### src/rtl/tx_frame_decoder.sv
`default_nettype none
// ============================================================================
// Module      : tx_frame_decoder
// Description : Receive-side decoder for the 10-bit checksum frame
//               {~popcount(payload)[2:0], payload[6:0]}. Checks each accepted
//               frame, buffers payload plus error flag in a small FIFO and
//               keeps a saturating count of bad frames.
//               Optional macro TX_FRAME_DECODER_DROP_BAD_EN: bad frames are
//               counted but not stored, and out_err is tied low.
// Revision    : 1.0 - initial release
// ============================================================================
module tx_frame_decoder #(
  parameter int DEPTH = 4,
  parameter int CNT_W = 16
) (
  input  logic             clk,
  input  logic             rst,
  input  logic [9:0]       in_data,
  input  logic             in_valid,
  output logic             in_ready,
  output logic [6:0]       out_data,
  output logic             out_err,
  output logic             out_valid,
  input  logic             out_ready,
  input  logic             clr_count,
  output logic [CNT_W-1:0] err_count
);

  localparam int AW = $clog2(DEPTH);
  localparam logic [AW:0] FULL_CNT = (AW + 1)'(DEPTH);

`ifdef TX_FRAME_DECODER_DROP_BAD_EN
  // Only good frames are stored, so no per-entry flag is needed
  localparam int ENTRY_W = 7;
`else
  // Each entry carries {bad, payload}
  localparam int ENTRY_W = 8;
`endif

  logic [ENTRY_W-1:0] r_mem [DEPTH];
  logic [AW-1:0]      r_wr_ptr;
  logic [AW-1:0]      r_rd_ptr;
  logic [AW:0]        r_count;
  logic [CNT_W-1:0]   r_err_count;

  logic [2:0]         w_pop_cnt;
  logic               w_bad;
  logic               w_accept;
  logic               w_write;
  logic               w_pop;
  logic [ENTRY_W-1:0] w_entry;

  // Popcount of the payload bits; 7 bits never overflow a 3-bit sum
  always_comb begin
    w_pop_cnt = 3'd0;
    for (int i = 0; i < 7; i++) begin
      w_pop_cnt = w_pop_cnt + {2'b00, in_data[i]};
    end
  end

  assign w_bad     = (in_data[9:7] != ~w_pop_cnt);
  assign in_ready  = (r_count != FULL_CNT);
  assign out_valid = (r_count != '0);
  assign w_accept  = in_valid && in_ready;
  assign w_pop     = out_valid && out_ready;
  assign err_count = r_err_count;

`ifdef TX_FRAME_DECODER_DROP_BAD_EN
  assign w_write  = w_accept && !w_bad;
  assign w_entry  = in_data[6:0];
  assign out_data = out_valid ? r_mem[r_rd_ptr] : 7'd0;
  assign out_err  = 1'b0;
`else
  assign w_write  = w_accept;
  assign w_entry  = {w_bad, in_data[6:0]};
  assign out_data = out_valid ? r_mem[r_rd_ptr][6:0] : 7'd0;
  assign out_err  = out_valid ? r_mem[r_rd_ptr][7] : 1'b0;
`endif

  // FIFO storage; contents are don't-care after reset, so no reset here
  always_ff @(posedge clk) begin
    if (w_write) begin
      r_mem[r_wr_ptr] <= w_entry;
    end
  end

  // Pointers wrap naturally since DEPTH is a power of two; occupancy is
  // kept separately so full and empty are distinguishable
  always_ff @(posedge clk or posedge rst) begin
    if (rst) begin
      r_wr_ptr <= '0;
      r_rd_ptr <= '0;
      r_count  <= '0;
    end else begin
      if (w_write) begin
        r_wr_ptr <= r_wr_ptr + 1'b1;
      end
      if (w_pop) begin
        r_rd_ptr <= r_rd_ptr + 1'b1;
      end
      case ({w_write, w_pop})
        2'b10:   r_count <= r_count + 1'b1;
        2'b01:   r_count <= r_count - 1'b1;
        default: r_count <= r_count;
      endcase
    end
  end

  // Saturating bad-frame counter; a clear coinciding with a bad accept
  // leaves that frame counted
  always_ff @(posedge clk or posedge rst) begin
    if (rst) begin
      r_err_count <= '0;
    end else if (clr_count) begin
      r_err_count <= (w_accept && w_bad) ? CNT_W'(1) : '0;
    end else if (w_accept && w_bad && (r_err_count != '1)) begin
      r_err_count <= r_err_count + 1'b1;
    end
  end

endmodule
`default_nettype wire

### config.mk
export PLATFORM = ihp-sg13g2
export DESIGN_NAME = tx_frame_decoder
export DESIGN_NICKNAME = d
export VERILOG_FILES = /design/src/rtl/tx_frame_decoder.sv
export SDC_FILE = /design/constraint.sdc
export NUM_CORES = 1
export LEC_CHECK = 0
export BUFFER_PORTS_ARGS = -buffer_cell sg13g2_buf_4
export CORE_ASPECT_RATIO = 0.6
export CORE_MARGIN = 22
export CORE_UTILIZATION = 62
export CTS_CLUSTER_DIAMETER = 200
export DETAILED_ROUTE_END_ITERATION = 7
export GPL_ROUTABILITY_DRIVEN = 0
export HOLD_SLACK_MARGIN = 0.08
export PLACE_DENSITY_LB_ADDON = 0.12
export SETUP_SLACK_MARGIN = 0.4
export SLEW_MARGIN = 20
export SYNTH_ARGS = -nofsm -noshare
export SYNTH_HDL_FRONTEND = slang
export SYNTH_SLANG_ARGS = --single-unit
export TNS_END_PERCENT = 100
### constraint.sdc
create_clock -name clk -period 3.05 [get_ports clk]
set_clock_uncertainty 0.05 [all_clocks]
set_input_delay 0.305 -clock clk [delete_from_list [all_inputs] [get_ports clk]]
set_output_delay 0.305 -clock clk [all_outputs]
set_load 0.02 [all_outputs]
==> flow_summary.ini, run 1 <==
[cts]
h-tree-depth = 3
numClockSinks = 55
cts_setup_buffers = 0
clkLatencyLatePin_ps = 230
tritoncts = built
clkTransAtPathRegs_ps = 50
cts-buffers-inserted = 9
holdBufCountCts = 0
clock_path_buffers = 2
cts-resized-gates = 0
clock-root-buffer = buf_4

[floorplanning]
die-area_sq_um = 19100
start_util = 0.660
core_area_sq_um = 8160
tap_cells = 0
die_h_um = 116
die_w_um = 164
ios = 41
rows = 18

[timing]
rsz0062_at_grt = no
period_needed_ps = 1950
final.setup.tns_ps = 0
worst_slew_pin_slew_ps = 350
hold_viol_final = 0
fmax_ghz = 0.512
slew_headroom = 0.860
finalSetupViolations = 0
finalCritPeriodShare = 0.641
drv_fanout = 0
maxSlewViolCount = 0

[setup_path]
r2r_start = err_count[1]
critPathArrivalTime_ps = 2020
reg2reg_slack_ps = 1250
end_kind = register
worstPathRequired_ps = 3120
rr_worst_depth = 9
rr_endpoint = err_count[8]
crit_fanout = 8
startpoint_type = primary input
path_class = primary input to register

[final_layout]
finalNetCount = 373
final_cell_area_sq_um = 6290
syn2layout_area_growth_pct = 16.8
drive_gt1_frac = 0.140
layout_commonest_cell = dfrbpq_1
fillers = 365
final_cell_mix = dfrbpq_1, buf_4, mux2_1
multi_input_area_sq_um = 2440
antennaDiodeCount = 0
seq_area_sq_um = 2690
post-route-util = 0.771

[min_path]
hp-class = primary input to register
whs_endpoint = err_count[7]
hold_depth = 2
hp-start = clr_count

[power_and_ir_drop]
switchingPower_w = 0.000624
p_clk_frac = 0.102
p_comb_frac = 0.327
swShare = 0.244
power_density_nw_per_um2 = 407
p_leak_nw = 154
power_frac_seq = 0.571
max-vdd-ir-drop_mv = 4.98
p_int_w = 0.00194

[yosys]
yosysTopAreaCell = dfrbpq_1
synth-seq-area-share = 0.500
synthSimpleGateAreaFrac = 0.184
synth-seq-cells = 55
syn_inst = 269
synth_area_per_cell_sq_um = 20.0
yosys.area.top_type_share = 0.500
synthMuxAreaShare = 0.171
synth_area_leaders = dfrbpq_1, mux2_1, mux4_1
synth_xor_area_frac = 0.0377
ys.flop_type = dfrbpq_1
syn_area_sq_um = 5390
yosys.cell_types.count = 30
synth_compound_area_frac = 0.0613
synth_comb_area_leader = simple AND/OR/NAND/NOR gates
ys.warnings.count = 1

[drt]
ant_nets = 0
dr.first_iter.drc_count = 76
postRouteWirelength_um = 9530
detailroute.via_count = 2165
drcViolationCount = 0
dr.pass1.iters = 4
wire_per_inst_um = 26.7
avgViaCountPerCell = 6.06

[global_route]
grt_overflow_total = 0
grt_max_degree = 9
antenna_found_initial = 0
grt_pass1_wl_um = 15300
first_global_vias = 2343
grtUsageTotal = 0.0704

[outcome]
outcome = finished, final reports clean

[placement]
port_buffers = 40
dp_hpwl_um = 7580
place_area_sq_um = 6160

[run]
drv_cap = 0
## layer usage
metal   global-route usage  vias up  wire length [um]
Metal4            0.000235        0               139
Metal2               0.155      978              4640
Metal5                   0        -                 0
Metal1                   -     1159                 -
Metal3               0.128       28              4740
## worst max-delay path by stage
stage	slack (ps)	to	start	cells after the start
3_3_place_gp	940	err_count[10]	in_data[5]	12
3_5_place_dp	880	err_count[10]	in_data[5]	12
6_report	1100	err_count[10]	in_data[5]	12
2_1_floorplan	1280	err_count[9]	in_data[5]	11
4_1_cts	1130	err_count[10]	in_data[5]	12
5_1_grt	970	err_count[10]	in_data[5]	12
## layout make-up
class                   count  area share
flip-flops and latches     55       0.428
multi-input cells         191       0.388
repair buffers             66       0.122
tie cells                  32      0.0369
clock buffers               9      0.0208
inverters                   3     0.00260
clock inverters             1    0.000865
## flip-flops by register name (all words and copies together) (netlist names)
signal	count
r_mem	32
err_count	16
r_count	3
r_rd_ptr	2
r_wr_ptr	2
## cells in the mapped netlist (3+ instances only)
cell	instances
nor4_1	3
nor2_1	7
dfrbpq_1	55
nor2b_1	19
or4_1	4
a21o_1	3
nand2_1	16
a21oi_1	12
and2_1	3
or2_1	4
mux2_1	34
or3_1	7
and4_1	5
nor3_1	7
nand2b_1	3
nand3_1	9
buf_1	12
nand4_1	9
xnor2_1	12
o21ai_1	17
buf_8	5
inv_1	3
mux4_1	8
nand3b_1	3
## critical path: stages
cell	delay [ps]
buf_4	80
buf_1	140
a21o_2	150
a21o_1	110
nand4_1	140
xor2_1	150
mux2_1	160
o21ai_1	80
and2_1	150
buf_1	160
nor4_1	200
mux2_1	200
## cell families after synthesis
family,Yosys count
AND/OR/NAND/NOR,101
flip-flops,55
multiplexers,42
AO/OA/AOI/OAI,34
buffers and inverters,22
XOR/XNOR,14
other,1
## through the flow
step / hold slack (ps) / worst slack, ps / total power, W / instances
after CTS: 152 / 1130 / 0.00258 / 357
after detailed placement: 229 / 882 / 0.00232 / 347
after global placement: 226 / 942 / 0.00230 / 347
after global routing: 144 / 972 / 0.00269 / 357
after floorplan: 212 / 1280 / 0.00203 / 300
final: 165 / 1100 / 0.00256 / 357
## power by group through the flow
| stage | combinational [W] | clock, W | sequential, W |
|---|---|---|---|
| finish | 0.000838 | 0.000260 | 0.00146 |
| global route | 0.000915 | 0.000286 | 0.00149 |
| CTS | 0.000849 | 0.000265 | 0.00146 |
| detailed placement | 0.000846 | 0 | 0.00148 |
| global placement | 0.000829 | 0 | 0.00147 |
| floorplan | 0.000605 | 0 | 0.00142 |
(Power assumes the default switching activity.)
==> inputs of run 2 (changes only) <==
CORE_UTILIZATION = 58   (was 62)
clock period = 1.9 ns   (was 3.05 ns; I/O delays follow)
==> flow_summary.ini, run 2 (same netlist as run 1, synthesis figures left out) <==
[floorplanning]
start_util = 0.605
die-area_sq_um = 20000
rows = 19
die_h_um = 119
core_area_sq_um = 8890
die_w_um = 168
tap_cells = 0
ios = 41

[cts]
clock_path_buffers = 2
clkTransAtPathRegs_ps = 50
h-tree-depth = 3
clock-root-buffer = buf_4
numClockSinks = 55
tritoncts = built
cts-buffers-inserted = 9
clkLatencyLatePin_ps = 230

[timing]
finalSetupViolations = 0
hold_viol_final = 0
period_needed_ps = 1600
maxSlewViolCount = 0
rsz0062_at_grt = yes
fmax_ghz = 0.623
slew_headroom = 0.899
final.setup.tns_ps = 0
worst_slew_pin_slew_ps = 253
drv_fanout = 0
finalCritPeriodShare = 0.845

[setup_path]
end_kind = register
r2r_start = err_count[3]
worstSetupPathDepth = 14
cp_slowest_cell = and2_2
startpoint_type = primary input
rr_endpoint = err_count[4]
reg2reg_slack_ps = 380
rr_worst_depth = 9
cpLargestDelayFamily = simple AND/OR/NAND/NOR gates
crit_start = in_data[5]
cp-endpoint = err_count[14]
slowest_delay_ps = 200
critPathArrivalTime_ps = 1650
crit_fanout = 6
worst-path-buf-inv = 5
worstPathRequired_ps = 1940
worstPathCellList = buf_16 -> buf_8 -> and3_1 -> o21ai_1 -> nand4_1 -> xor2_1 -> buf_1 -> mux2_1 -> o21ai_1 -> and2_2 -> buf_8 -> buf_2 -> nor4_1 -> nor3_1
path_class = primary input to register

[global_route]
grt_max_degree = 9
antenna_found_initial = 0
first_global_vias = 2462
grtUsageTotal = 0.0701
grt_overflow_total = 0
grt_pass1_wl_um = 16000

[drt]
avgViaCountPerCell = 5.90
route.metal3.wl_um = 4690
highest_layer = Metal4
postRouteWirelength_um = 10200
dr.pass1.iters = 4
routedLengthmetal2_um = 5360
drcViolationCount = 0
wire_per_inst_um = 26.2
ant_nets = 0
dr.first_iter.drc_count = 66
metal4_wirelength_um = 187
detailroute.via_count = 2305

[power_and_ir_drop]
p_leak_nw = 184
max-vdd-ir-drop_mv = 7.35
power_density_nw_per_um2 = 611
total_power_w = 0.00418

[final_layout]
largest-register = r_mem
drive_gt1_frac = 0.212
finalNetCount = 407
fillers = 353
layout_commonest_cell = dfrbpq_1
final_cell_mix = dfrbpq_1, buf_4, buf_1
largest_reg_flops = 32
syn2layout_area_growth_pct = 27.2
antennaDiodeCount = 0

[min_path]
hp-class = primary input to register

[placement]
dp_hpwl_um = 7610
port_buffers = 40

[outcome]
outcome = finished, final reports clean

[run]
drv_cap = 0
## run 2: cell count changes in the layout (fill, tap and decap cells not counted), sizes merged
cell,change
buf,+33
dlygate4sd3,+1
## run 2: worst min path at each step
stage                     start          end  slack, ps  cells past startpoint
finish               in_data[3]  r_mem[3][3]        120                      2
floorplan           r_mem[1][7]  r_mem[1][7]        210                      2
global placement    r_mem[1][7]  r_mem[1][7]        220                      2
global route         in_data[3]  r_mem[1][3]         90                      2
detailed placement  r_mem[2][7]  r_mem[2][7]        240                      2
CTS                  in_data[3]  r_mem[3][3]        110                      2
## run 2: worst reg2reg max path, stage delays in order (launching register included)
cell and delay, ps:
dfrbpq_2 200, and4_2 200, and4_1 160, and2_2 120
and3_2 160, nand4_1 110, buf_2 150, nand3_1 80
o21ai_1 90, a21oi_1 80
## run 2: cell type report
class / instances / area, sq um / area share
sequential: 55 / 2700 / 0.395
multi-input combinational: 191 / 2510 / 0.367
timing repair buffer: 100 / 1250 / 0.183
tie: 32 / 232 / 0.0339
clock buffer: 9 / 131 / 0.0191
inverter: 3 / 16.3 / 0.00238
clock inverter: 1 / 5.44 / 0.000795
## run 2: what timing repair did
item                                   4_1_cts  5_1_grt
hold buffers                                 1        0
gates resized for setup                     23       22
endpoints found under the hold margin        2        0
pin swaps                                   12       21
setup endpoints to repair                   19       25
setup buffers                               20        7
## run 2: where the power goes
part,switching [W],total [W],internal [W]
Combinational,0.000567,0.00143,0.000860
Sequential,0.000194,0.00234,0.00215
Clock,0.000237,0.000414,0.000177
Total,0.000998,0.00418,0.00319
## run 2: routing by layer
layer,global-route usage,vias to the layer above
Metal5,0,-
Metal4,0.000924,0
Metal3,0.116,35
Metal2,0.170,1039
Metal1,-,1231
## run 2: per-stage QoR
step	cells	area, sq um	hold slack [ps]	setup WS, ps	utilization
after floorplan	300	5680	212	305	-
after global placement	353	6230	225	98.7	0.700
after detailed placement	353	6230	237	-8.63	0.700
after CTS	384	6660	108	362	0.748
after global routing	391	6850	94.6	272	0.770
final	391	6850	119	295	0.770
